File: src/rtl/game_input_frontend.sv
// Input conditioning for the mini-game: synchronises and debounces the two active-low
// buttons into press pulses, and debounces the slide switches against a captured snapshot.
module game_input_frontend #(
    parameter int SW_WIDTH  = 10,
    parameter int DB_CYCLES = 500000
) (
    input  logic                clk,
    input  logic                rst_n,
    input  logic                btn0,
    input  logic                btn1,
    input  logic [SW_WIDTH-1:0] switch,
    input  logic                snap,
    output logic                enter_pulse,
    output logic                reset_pulse,
    output logic                enter_held,
    output logic                ready,
    output logic [SW_WIDTH-1:0] sw_clean,
    output logic [SW_WIDTH-1:0] sw_changes,
    output logic                sw_any,
    output logic                sw_single
);

    localparam int               CNT_W   = $clog2(DB_CYCLES);
    localparam logic [CNT_W-1:0] CNT_MAX = CNT_W'(DB_CYCLES - 1);
    localparam logic [CNT_W-1:0] CNT_ONE = CNT_W'(1);

    typedef enum logic [1:0] {
        BTN_RELEASED,
        BTN_PRESS_CHK,
        BTN_HELD,
        BTN_REL_CHK
    } btn_state_e;

    logic [1:0] btn_raw;
    logic [1:0] btn_pulse;
    logic [1:0] btn_held;

    assign btn_raw = {btn1, btn0};

    // Index 0 is the enter button, index 1 the reset button; both are fully independent.
    genvar gi;
    generate
        for (gi = 0; gi < 2; gi++) begin : g_btn
            logic             sync1_q;
            logic             sync2_q;
            btn_state_e       state_q;
            btn_state_e       state_d;
            logic [CNT_W-1:0] cnt_q;
            logic [CNT_W-1:0] cnt_d;
            logic             pulse_q;
            logic             pulse_d;

            always_ff @(posedge clk or negedge rst_n) begin
                if (!rst_n) begin
                    sync1_q <= 1'b1;
                    sync2_q <= 1'b1;
                    state_q <= BTN_RELEASED;
                    cnt_q   <= '0;
                    pulse_q <= 1'b0;
                end else begin
                    sync1_q <= btn_raw[gi];
                    sync2_q <= sync1_q;
                    state_q <= state_d;
                    cnt_q   <= cnt_d;
                    pulse_q <= pulse_d;
                end
            end

            always_comb begin
                state_d = state_q;
                cnt_d   = cnt_q;
                pulse_d = 1'b0;
                case (state_q)
                    BTN_RELEASED: begin
                        if (!sync2_q) begin
                            state_d = BTN_PRESS_CHK;
                            cnt_d   = '0;
                        end
                    end
                    BTN_PRESS_CHK: begin
                        if (sync2_q) begin
                            state_d = BTN_RELEASED;
                        end else if (cnt_q == CNT_MAX) begin
                            state_d = BTN_HELD;
                            pulse_d = 1'b1;
                        end else begin
                            cnt_d = cnt_q + CNT_ONE;
                        end
                    end
                    BTN_HELD: begin
                        if (sync2_q) begin
                            state_d = BTN_REL_CHK;
                            cnt_d   = '0;
                        end
                    end
                    BTN_REL_CHK: begin
                        if (!sync2_q) begin
                            state_d = BTN_HELD;
                        end else if (cnt_q == CNT_MAX) begin
                            state_d = BTN_RELEASED;
                        end else begin
                            cnt_d = cnt_q + CNT_ONE;
                        end
                    end
                    default: state_d = BTN_RELEASED;
                endcase
            end

            assign btn_pulse[gi] = pulse_q;
            assign btn_held[gi]  = (state_q == BTN_HELD) || (state_q == BTN_REL_CHK);
        end
    endgenerate

    assign enter_pulse = btn_pulse[0];
    assign reset_pulse = btn_pulse[1];
    assign enter_held  = btn_held[0];

    logic [SW_WIDTH-1:0] sw_sync1_q;
    logic [SW_WIDTH-1:0] sw_sync2_q;
    logic [SW_WIDTH-1:0] cand_q;
    logic [SW_WIDTH-1:0] cand_d;
    logic [CNT_W-1:0]    sw_cnt_q;
    logic [CNT_W-1:0]    sw_cnt_d;
    logic [SW_WIDTH-1:0] clean_q;
    logic [SW_WIDTH-1:0] clean_d;
    logic [SW_WIDTH-1:0] snapshot_q;
    logic [SW_WIDTH-1:0] snapshot_d;
    logic                ready_q;
    logic                ready_d;
    logic [SW_WIDTH-1:0] changes_q;
    logic [SW_WIDTH-1:0] changes_d;
    logic                any_q;
    logic                any_d;
    logic                single_q;
    logic                single_d;

    always_ff @(posedge clk or negedge rst_n) begin
        if (!rst_n) begin
            sw_sync1_q <= '0;
            sw_sync2_q <= '0;
            cand_q     <= '0;
            sw_cnt_q   <= '0;
            clean_q    <= '0;
            snapshot_q <= '0;
            ready_q    <= 1'b0;
            changes_q  <= '0;
            any_q      <= 1'b0;
            single_q   <= 1'b0;
        end else begin
            sw_sync1_q <= switch;
            sw_sync2_q <= sw_sync1_q;
            cand_q     <= cand_d;
            sw_cnt_q   <= sw_cnt_d;
            clean_q    <= clean_d;
            snapshot_q <= snapshot_d;
            ready_q    <= ready_d;
            changes_q  <= changes_d;
            any_q      <= any_d;
            single_q   <= single_d;
        end
    end

    // One settle counter for the whole bank: any bit moving restarts settling for all of them.
    always_comb begin
        cand_d     = cand_q;
        sw_cnt_d   = sw_cnt_q;
        clean_d    = clean_q;
        snapshot_d = snapshot_q;
        ready_d    = ready_q;
        if (cand_q != sw_sync2_q) begin
            cand_d   = sw_sync2_q;
            sw_cnt_d = '0;
        end else if (sw_cnt_q == CNT_MAX) begin
            clean_d = cand_q;
            if (!ready_q) begin
                snapshot_d = cand_q;
                ready_d    = 1'b1;
            end
        end else begin
            sw_cnt_d = sw_cnt_q + CNT_ONE;
        end
        // Capture the value sw_clean is taking this edge, so a coincident settle is not missed.
        if (snap && ready_q) begin
            snapshot_d = clean_d;
        end
    end

    always_comb begin
        changes_d = clean_q ^ snapshot_q;
        any_d     = |changes_d;
        single_d  = any_d && ((changes_d & (changes_d - SW_WIDTH'(1))) == '0);
    end

    assign ready      = ready_q;
    assign sw_clean   = clean_q;
    assign sw_changes = changes_q;
    assign sw_any     = any_q;
    assign sw_single  = single_q;

endmodule

File: config.mk
export PLATFORM = ihp-sg13g2
export DESIGN_NAME = game_input_frontend
export DESIGN_NICKNAME = d
export VERILOG_FILES = /design/src/rtl/game_input_frontend.sv
export SDC_FILE = /design/constraint.sdc
export NUM_CORES = 1
export LEC_CHECK = 0
export ABC_AREA = 0
export CORE_AREA = 20 20 189 192
export CTS_BUF_LIST = sg13g2_buf_8
export CTS_CLUSTER_DIAMETER = 80
export CTS_CLUSTER_SIZE = 8
export DETAILED_ROUTE_END_ITERATION = 8
export DIE_AREA = 0 0 209 212
export DONT_BUFFER_PORTS = 1
export SYNTH_ARGS = -nofsm -noshare
export SYNTH_HDL_FRONTEND = slang
export SYNTH_SLANG_ARGS = --single-unit
File: constraint.sdc
create_clock -name clk -period 1.55 [get_ports clk]
set_clock_uncertainty 0.05 [all_clocks]
set_input_delay 0.0775 -clock clk [delete_from_list [all_inputs] [get_ports clk]]
set_output_delay 0.0775 -clock clk [all_outputs]
set_load 0.01 [all_outputs]
==> flow_metrics.tcl, run 1 <==
set metrics [dict create \
    portBuffers 0 \
    clock_path_buffers 3 \
    clk-insertion-delay-late_ps 300 \
    comb_power_share 0.015 \
    yosysSeqAreaShare 0.568 \
    p_seq_frac 0.566 \
    drv_cap 0 \
    p_int_mw 6.90 \
    hold_slack_ps -161 \
    io_pins 41 \
    slew_headroom 0.866 \
    synth-xor-area-share 0.0596 \
    violations "negative hold slack, max-fanout violations" \
    utilization 0.445 \
    antenna_found_initial 0 \
    clkSinkCount 130 \
    switchingPower_mw 1.18 \
    synth-main-ff-cell "dfrbpq_1" \
    htree_levels 5 \
    die_h_um 212 \
    die_area_mm2 0.0443 \
    hold_path.class "in2async" \
    grt_max_degree 131 \
    peakVddDrop_uv 8460 \
    wl_um 17700 \
    final_common_cell "dfrbpq_1" \
    p_per_area_mw_per_mm2 649 \
    rows 44 \
    postSynthCellCount 613 \
    core_area_mm2 0.0280 \
    cts_tree "built" \
    setup.worst_path.start_class "flip-flop" \
    drtAntennaViolNets 0 \
    yosysTopAreaCellShare 0.568 \
    avgSynthCellArea_um2 18.3 \
    vias_per_cell 6.73 \
    outcome "finished with violations" \
    syn_area_mm2 0.0112 \
    syn_nets 628 \
    grt_pass1_wl_um 28900 \
    dp_hpwl_um 12100 \
    clkSlewWorstSetupHoldPaths_ps 20 \
    synth_compound_area_frac 0.0710 \
    worstPathMaxFanout 7 \
    fmax_mhz 699 \
    synth_comb_area_leader "simple AND/OR/NAND/NOR gates" \
    wl_per_cell_um 26.5 \
    setup_viol 0 \
    yosysWarnings 1 \
    yosys_register_bits 130 \
    first_pass_iters 4 \
    n_antenna_cell 0 \
    grt_pass1_vias 4546 \
    drt_iter0_drc 192 \
    yosysUniqueCellTypes 31 \
    cp-end-kind "flip-flop" \
    grt_overflow 0 \
    gp_routability_congestion 0.522 \
    synthTopCellsByArea "dfrbpq_1 57%, nor2_1 3.7%, mux2_1 3.2%" \
    fin_crit_sh 0.923 \
    taps 0 \
    rsz0062_at_grt "false" \
    critical_path_arrival_ps 1560 \
    start_util 0.400 \
    numCtsBuffers 49 \
    p_total_mw 8.09 \
    fin_setup_tns_ps 0 \
    yosysTopAreaCell "dfrbpq_1" \
    synth-simple-area-share 0.210 \
    nets 683 \
    slew_viol_final 0 \
    die_w_um 209 \
    syn2layout_area_growth_pct 11.1 \
    period_needed_ps 1430 \
    path_class "reg2reg" \
    cts_hold_buf 13 \
    final_layout_size_suffix_gt1_frac 0.0943 \
    worstPathRequired_ps 1680 \
    p_leak_nw 1050 \
    final_cell_mix "130 x dfrbpq_1, 57 x nor2_1, 49 x buf_8" \
    num_vias 4497 \
    finalHoldViolations 130 \
    grt_usage 0.0543 \
    worst_slew_pin_slew_ps 336 \
    power_frac_clock 0.419 \
    switching_share 0.146 \
    drc 0 \
    synth_mux_area_frac 0.0324 \
    fanout_violations 1 \
    cts_root_buf "buf_8" \
]
==> critical path, stage by stage (launching register included) <==
cell and delay [ps]:
dfrbpq_1 240, nor4_2 160, nand4_1 190, nor3_2 200
nand2b_1 110, buf_1 180, mux2_1 170
==> cells by family (layout without fill, tap and decap cells) <==
kind of cell	Yosys count	in the layout
compound gates	77	77
xor+xnor	46	46
buf+inv	91	146
flops	130	130
mux	20	20
simple gates	249	249
==> registers in the layout, indices dropped and copies added (netlist names) <==
name	count
cand_q	10
enter_pulse	1
g_btn.cnt_q	38
g_btn.state_q	4
g_btn.sync1_q	2
g_btn.sync2_q	2
ready	1
reset_pulse	1
snapshot_q	10
sw_any	1
sw_changes	10
sw_clean	10
sw_cnt_q	19
sw_single	1
sw_sync1_q	10
sw_sync2_q	10
==> routing by layer <==
layer   global-route usage  wire, µm  up-vias
Metal5                   0         0        -
Metal4            0.000403       281        0
Metal3              0.0846      7690       88
Metal2               0.139      9700     2086
Metal1                   -         -     2323
==> cell type report <==
cell class / count / area (µm²)
clock buffers: 49 / 1160
repair buffers: 51 / 497
flip-flops and latches: 130 / 6370
multi-input cells: 392 / 4180
inverters: 44 / 240
clock inverters: 2 / 10.9
fillers: 1618 / 15600
==> through the flow <==
step / setup WS, ps / cells / area, µm²
after floorplan: 239 / 613 / 11200
after global placement: 100 / 603 / 11100
after detailed placement: 52.2 / 603 / 11100
after CTS: 23.9 / 667 / 12400
after global routing: 15.0 / 668 / 12500
final: 120 / 668 / 12500
==> Yosys cell counts, types with 18 or more instances <==
cell and instances:
nand2_1 40, buf_1 35, nand4_1 31, a21oi_1 18, inv_1 44, xnor2_1 22, dfrbpq_1 130, o21ai_1 34
mux2_1 20, xor2_1 24, nand3_1 25, nor2_1 57, nor3_1 20
==> power groups by stage <==
stage	logic, mW	registers (mW)	clock network, mW
floorplan	0.0835	4.59	0
global placement	0.0973	4.60	0
detailed placement	0.101	4.61	0
CTS	0.122	4.57	3.43
global route	0.136	4.58	3.60
finish	0.122	4.58	3.39
==> worst paths after layout <==
path	startpoint	endpoint	slack (ps)	cells past startpoint
worst max-delay path	sw_cnt_q[10]	sw_clean[1]	120	6
worst min-delay path	rst_n	g_btn[1].cnt_q[9]	-160	0
min in group clk	snap	snapshot_q[5]	20	3
max in group asynchronous	rst_n	sw_cnt_q[18]	1540	0
worst max register to register	sw_cnt_q[10]	sw_clean[1]	120	6
worst min register to register	sw_sync1_q[5]	sw_sync2_q[5]	140	0
==> what timing repair did <==
| item | in CTS | in global routing |
|---|---|---|
| endpoints found under the hold margin | 121 | 122 |
| setup endpoints to repair | 0 | 10 |
| resized for setup | 0 | 1 |
| setup buffers | 0 | 1 |
Note: power is estimated with default switching activity, not from simulation.
==> run 2, diff against run 1 <==
- clock period: 1.55 -> 1.5 ns (I/O delays scaled with it)
==> run 2 against run 1 <==
Effect of this change:
- the flow finishes with violations (max-fanout violations)
- sequential power is 3% higher
- register-to-register slack hardly changed
- critical path depth shrank 1
- sequential share of layout area fell by 0.49 points
- flip-flop and latch count unchanged
- critical endpoint is now g_btn[1].cnt_q[16]
- largest cell class unchanged
==> flow_metrics.tcl, run 2 (synthesis gave the netlist of run 1 again) <==
set metrics [dict create \
    outcome "finished with violations" \
    violations "max-fanout violations" \
    nets 686 \
    final_cell_mix "130 x dfrbpq_1, 57 x nor2_1, 50 x buf_8" \
    worstPathRequired_ps 1620 \
    p_per_area_mw_per_mm2 667 \
    rows 44 \
    setup_viol 0 \
    finalHoldViolations 0 \
    drv_cap 0 \
    reg_top3 "g_btn.cnt_q (38), sw_cnt_q (19)" \
    fmax_mhz 723 \
    fin_crit_sh 0.922 \
    slew_viol_final 0 \
    cts_root_buf "buf_8" \
    drc 0 \
    drt_iter0_drc 230 \
    clock_path_buffers 3 \
    drtAntennaViolNets 0 \
    critical_path_arrival_ps 1500 \
    p_leak_nw 1050 \
    peakVddDrop_uv 7710 \
    grt_pass1_vias 4638 \
    hold_path.class "in2async" \
    grt_usage 0.0550 \
    clkSinkCount 130 \
    p_total_mw 8.39 \
    first_pass_iters 5 \
    io_pins 41 \
    fin_setup_tns_ps 0 \
    core_area_mm2 0.0280 \
    antenna_found_initial 0 \
    grt_overflow 0 \
    htree_levels 5 \
    start_util 0.400 \
    final_area_mm2 0.0126 \
    regMostFlops "g_btn.cnt_q" \
    grt_max_degree 131 \
    path_class "reg2reg" \
    utilization 0.449 \
    dpl_cell_area_mm2 0.0111 \
    final_common_cell "dfrbpq_1" \
    dp_hpwl_um 12300 \
    rr_startpoint "g_btn[1].cnt_q[12]" \
    gp_routability_congestion 0.523 \
    clkSlewWorstSetupHoldPaths_ps 20 \
    final_layout_size_suffix_gt1_frac 0.0984 \
    n_antenna_cell 0 \
    fillers 1616 \
    slew_headroom 0.863 \
    die_h_um 212 \
    fanout_violations 3 \
    syn2layout_area_growth_pct 12.2 \
    setup.worst_path.start_class "flip-flop" \
    num_vias 4523 \
    hold_slack_ps 1.73 \
    worstPathMaxFanout 5 \
    largest_reg_flops 38 \
    grt_pass1_wl_um 29100 \
    wl_um 17900 \
    wl_per_cell_um 26.7 \
    vias_per_cell 6.74 \
    clk-insertion-delay-late_ps 300 \
    numCtsBuffers 49 \
    die_area_mm2 0.0443 \
    worst_slew_pin_slew_ps 344 \
    period_needed_ps 1380 \
    cts_tree "built" \
    cp-end-kind "flip-flop" \
    portBuffers 0 \
    crit_start "g_btn[1].cnt_q[12]" \
    taps 0 \
    die_w_um 209 \
]
-- run 2: changes by cell type in the layout (fill, tap and decap cells not counted) --
cell | before | now
buf_8 | 49 | 50
buf_2 | 5 | 4
buf_4 | 0 | 1
buf_16 | 0 | 2
-- run 2: timing repair --
action / 4_1_cts / 5_1_grt
hold endpoints to repair: 115 / 60
endpoints found under the setup margin: 0 / 25
resized for setup: 0 / 3
setup buffers: 0 / 3
hold buffers: 13 / 2
-- run 2: critical path, stage by stage, from the launching register on --
cell and delay, ps:
dfrbpq_1 220, nand4_1 260, or3_1 240, nor3_2 190, mux2_1 210, o21ai_1 80
-- run 2: routing by layer --
layer	routed length, µm	GRT usage	vias up	part of all wire
Metal2	9620	0.137	2062	0.54
Metal1	-	-	2345	-
Metal5	0	0	-	0
Metal4	415	0.000907	0	0.023
Metal3	7870	0.0878	116	0.44
-- run 2: cell type report --
cell class / instances / area, µm² / area share
clock buffer: 49 / 1160 / 0.0919
sequential: 130 / 6370 / 0.506
inverter: 44 / 240 / 0.0190
clock inverter: 2 / 10.9 / 0.000866
timing repair buffer: 54 / 617 / 0.0491
multi-input combinational: 392 / 4180 / 0.333
-- run 2: path summary, 6_finish.rpt --
check / slack [ps] / cells past startpoint / to
min in group clk: 20 / 3 / snapshot_q[5]
worst min register to register: 140 / 0 / sw_sync2_q[4]
worst max-delay path: 120 / 5 / g_btn[1].cnt_q[16]
max in group asynchronous: 1210 / 2 / cand_q[6]
worst min-delay path: 2 / 1 / g_btn[1].cnt_q[4]
worst max register to register: 120 / 5 / g_btn[1].cnt_q[16]
-- run 2: stage by stage --
step | setup slack (ps) | cells
CTS | 17.2 | 666
floorplan | 189 | 613
detailed placement | 24.4 | 602
global placement | 60.5 | 602
finish | 117 | 671
global route | -5.60 | 671
-- run 2: power by group --
| part | switching, mW | internal (mW) |
|---|---|---|
| Sequential | 0.0419 | 4.69 |
| Combinational | 0.109 | 0.0690 |
| Clock | 1.10 | 2.39 |
==> run 3, diff against run 2 <==
- CORE_AREA: 20 20 189 192 -> 18 18 187 190
- DIE_AREA: 0 0 209 212 -> 0 0 205 208
- GPL_TIMING_DRIVEN: default -> 0
- TNS_END_PERCENT: default -> 10
==> run 3 against run 2 <==
Effect of this change:
- the run ends with negative hold slack, max-fanout violations unresolved
- clock power hardly changed
- total power is 0.24% higher
- non-clock buffer count is 33 higher
- critical endpoint unchanged
- largest power group unchanged
==> flow_metrics.tcl, run 3 (synthesis gave the netlist of run 1 again) <==
set metrics [dict create \
    setup.worst_path.start_class "flip-flop" \
    portBuffers 0 \
    final_cell_mix "126 x dfrbpq_1, 57 x nor2_1, 54 x buf_8" \
    multi_input_area_mm2 0.00421 \
    fin_crit_sh 0.959 \
    grt_max_degree 131 \
    die_h_um 208 \
    fanout_violations 3 \
    r2r_slack_ps 60 \
    setup_viol 0 \
    io_pins 41 \
    period_needed_ps 1440 \
    first_pass_iters 5 \
    path_delay_family "simple AND/OR/NAND/NOR gates" \
    clkSlewWorstSetupHoldPaths_ps 20 \
    reg_top3 "g_btn.cnt_q (38), sw_cnt_q (19)" \
    clock_path_buffers 3 \
    numCtsBuffers 49 \
    drv_cap 0 \
    finalHoldViolations 2 \
    rr_endpoint "g_btn[1].cnt_q[16]" \
    worst_slew_pin_slew_ps 316 \
    rows 45 \
    wl_um 17800 \
    cpMaxStageDelayCell "nand4_1" \
    cts_tree "built" \
    p_leak_nw 1070 \
    reg2regPathDepth 5 \
    num_vias 4581 \
    dpl_cell_area_mm2 0.0113 \
    die_w_um 205 \
    hold_path.class "in2async" \
    vias_per_cell 6.51 \
    cp_cell_sequence "nand4_1, or3_1, nor3_2, mux2_1, o21ai_1" \
    utilization 0.453 \
    taps 0 \
    final_area_mm2 0.0130 \
    gp_routability_congestion 0.471 \
    worstPathMaxFanout 6 \
    crit_buf_inv 0 \
    fillers 1625 \
    grt_usage 0.0565 \
    wl_per_cell_um 25.2 \
    drt_iter0_drc 155 \
    fmax_mhz 695 \
    p_total_mw 8.41 \
    regMostFlops "g_btn.cnt_q" \
    peakVddDrop_uv 11600 \
    nets 719 \
    start_util 0.391 \
    grt_overflow 0 \
    largest_reg_flops 38 \
    antenna_found_initial 0 \
    cp-end-kind "flip-flop" \
    core_area_mm2 0.0287 \
    final_common_cell "dfrbpq_1" \
    rr_startpoint "g_btn[1].cnt_q[10]" \
    p_per_area_mw_per_mm2 648 \
    drtAntennaViolNets 0 \
    grt_pass1_vias 4744 \
    syn2layout_area_growth_pct 15.7 \
    hold_slack_ps -1.79 \
    slew_headroom 0.874 \
    htree_levels 5 \
    n_antenna_cell 0 \
    worstPathRequired_ps 1610 \
    slew_viol_final 0 \
    grt_pass1_wl_um 28800 \
    clk-insertion-delay-late_ps 300 \
    path_class "reg2reg" \
    clkSinkCount 130 \
    final_layout_size_suffix_gt1_frac 0.128 \
    violations "negative hold slack, max-fanout violations" \
    register_area_mm2 0.00638 \
    cts_root_buf "buf_8" \
    max_stage_delay_ps 270 \
    drc 0 \
    critical_path_arrival_ps 1550 \
    dp_hpwl_um 12000 \
    rsz0062_at_grt "true" \
    die_area_mm2 0.0426 \
    outcome "finished with violations" \
]
==> run 3: cell count changes in the layout (fill, tap and decap cells not counted), sizes merged <==
| cell | delta |
|---|---|
| buf | +33 |
==> run 3: routing by layer <==
layer | vias to the layer above | track usage | wire length (µm)
Metal3 | 71 | 0.0910 | 7960
Metal2 | 2106 | 0.141 | 9460
Metal4 | 0 | 0.000213 | 345
Metal1 | 2404 | - | -
Metal5 | - | 0 | 0
==> run 3: how the worst max path moves through the flow <==
| stage | from | endpoint | slack [ps] | cells after the start |
|---|---|---|---|---|
| final | g_btn[1].cnt_q[10] | g_btn[1].cnt_q[16] | 60 | 5 |
| after global routing | sw_cnt_q[7] | sw_clean[6] | -40 | 8 |
| after CTS | g_btn[0].cnt_q[5] | g_btn[0].cnt_q[1] | 10 | 8 |
| after detailed placement | cand_q[7] | sw_cnt_q[15] | -230 | 9 |
| after global placement | cand_q[7] | snapshot_q[3] | -30 | 6 |
| after floorplan | g_btn[1].cnt_q[0] | g_btn[1].cnt_q[14] | 190 | 7 |
==> run 3: worst reg2reg max path, stage delays in order (launching register included) <==
cell	delay (ps)
dfrbpq_1	230
nand4_1	270
or3_1	240
nor3_2	200
mux2_1	220
o21ai_1	90
==> run 3: through the flow <==
| step | TNS, ps | std cells | setup WS [ps] |
|---|---|---|---|
| after floorplan | 0 | 613 | 189 |
| after global placement | -384 | 613 | -29.9 |
| after detailed placement | -4120 | 631 | -231 |
| after CTS | 0 | 696 | 10.4 |
| after global routing | -262 | 704 | -41.6 |
| final | 0 | 704 | 61.7 |
==> run 3: repair_timing <==
action	CTS	global route
hold buffers	13	2
gates resized for setup	8	14
endpoints found under the setup margin	30	38
setup buffers	2	6
hold endpoints to repair	146	61
gates cloned	0	0
pin swaps	4	8
==> run 3: layout make-up <==
type	instances	area share
buffer	46	0.0333
timing repair buffer	41	0.0425
multi-input combinational	392	0.324
sequential	130	0.491
clock inverter	2	0.000839
clock buffer	49	0.0891
inverter	44	0.0185
==> run 3: power breakdown <==
| part | total (mW) | switching (mW) | internal (mW) |
|---|---|---|---|
| clock | 3.49 | 1.11 | 2.39 |
| combinational | 0.190 | 0.114 | 0.0763 |
| sequential | 4.73 | 0.0404 | 4.69 |
| total | 8.41 | 1.26 | 7.15 |
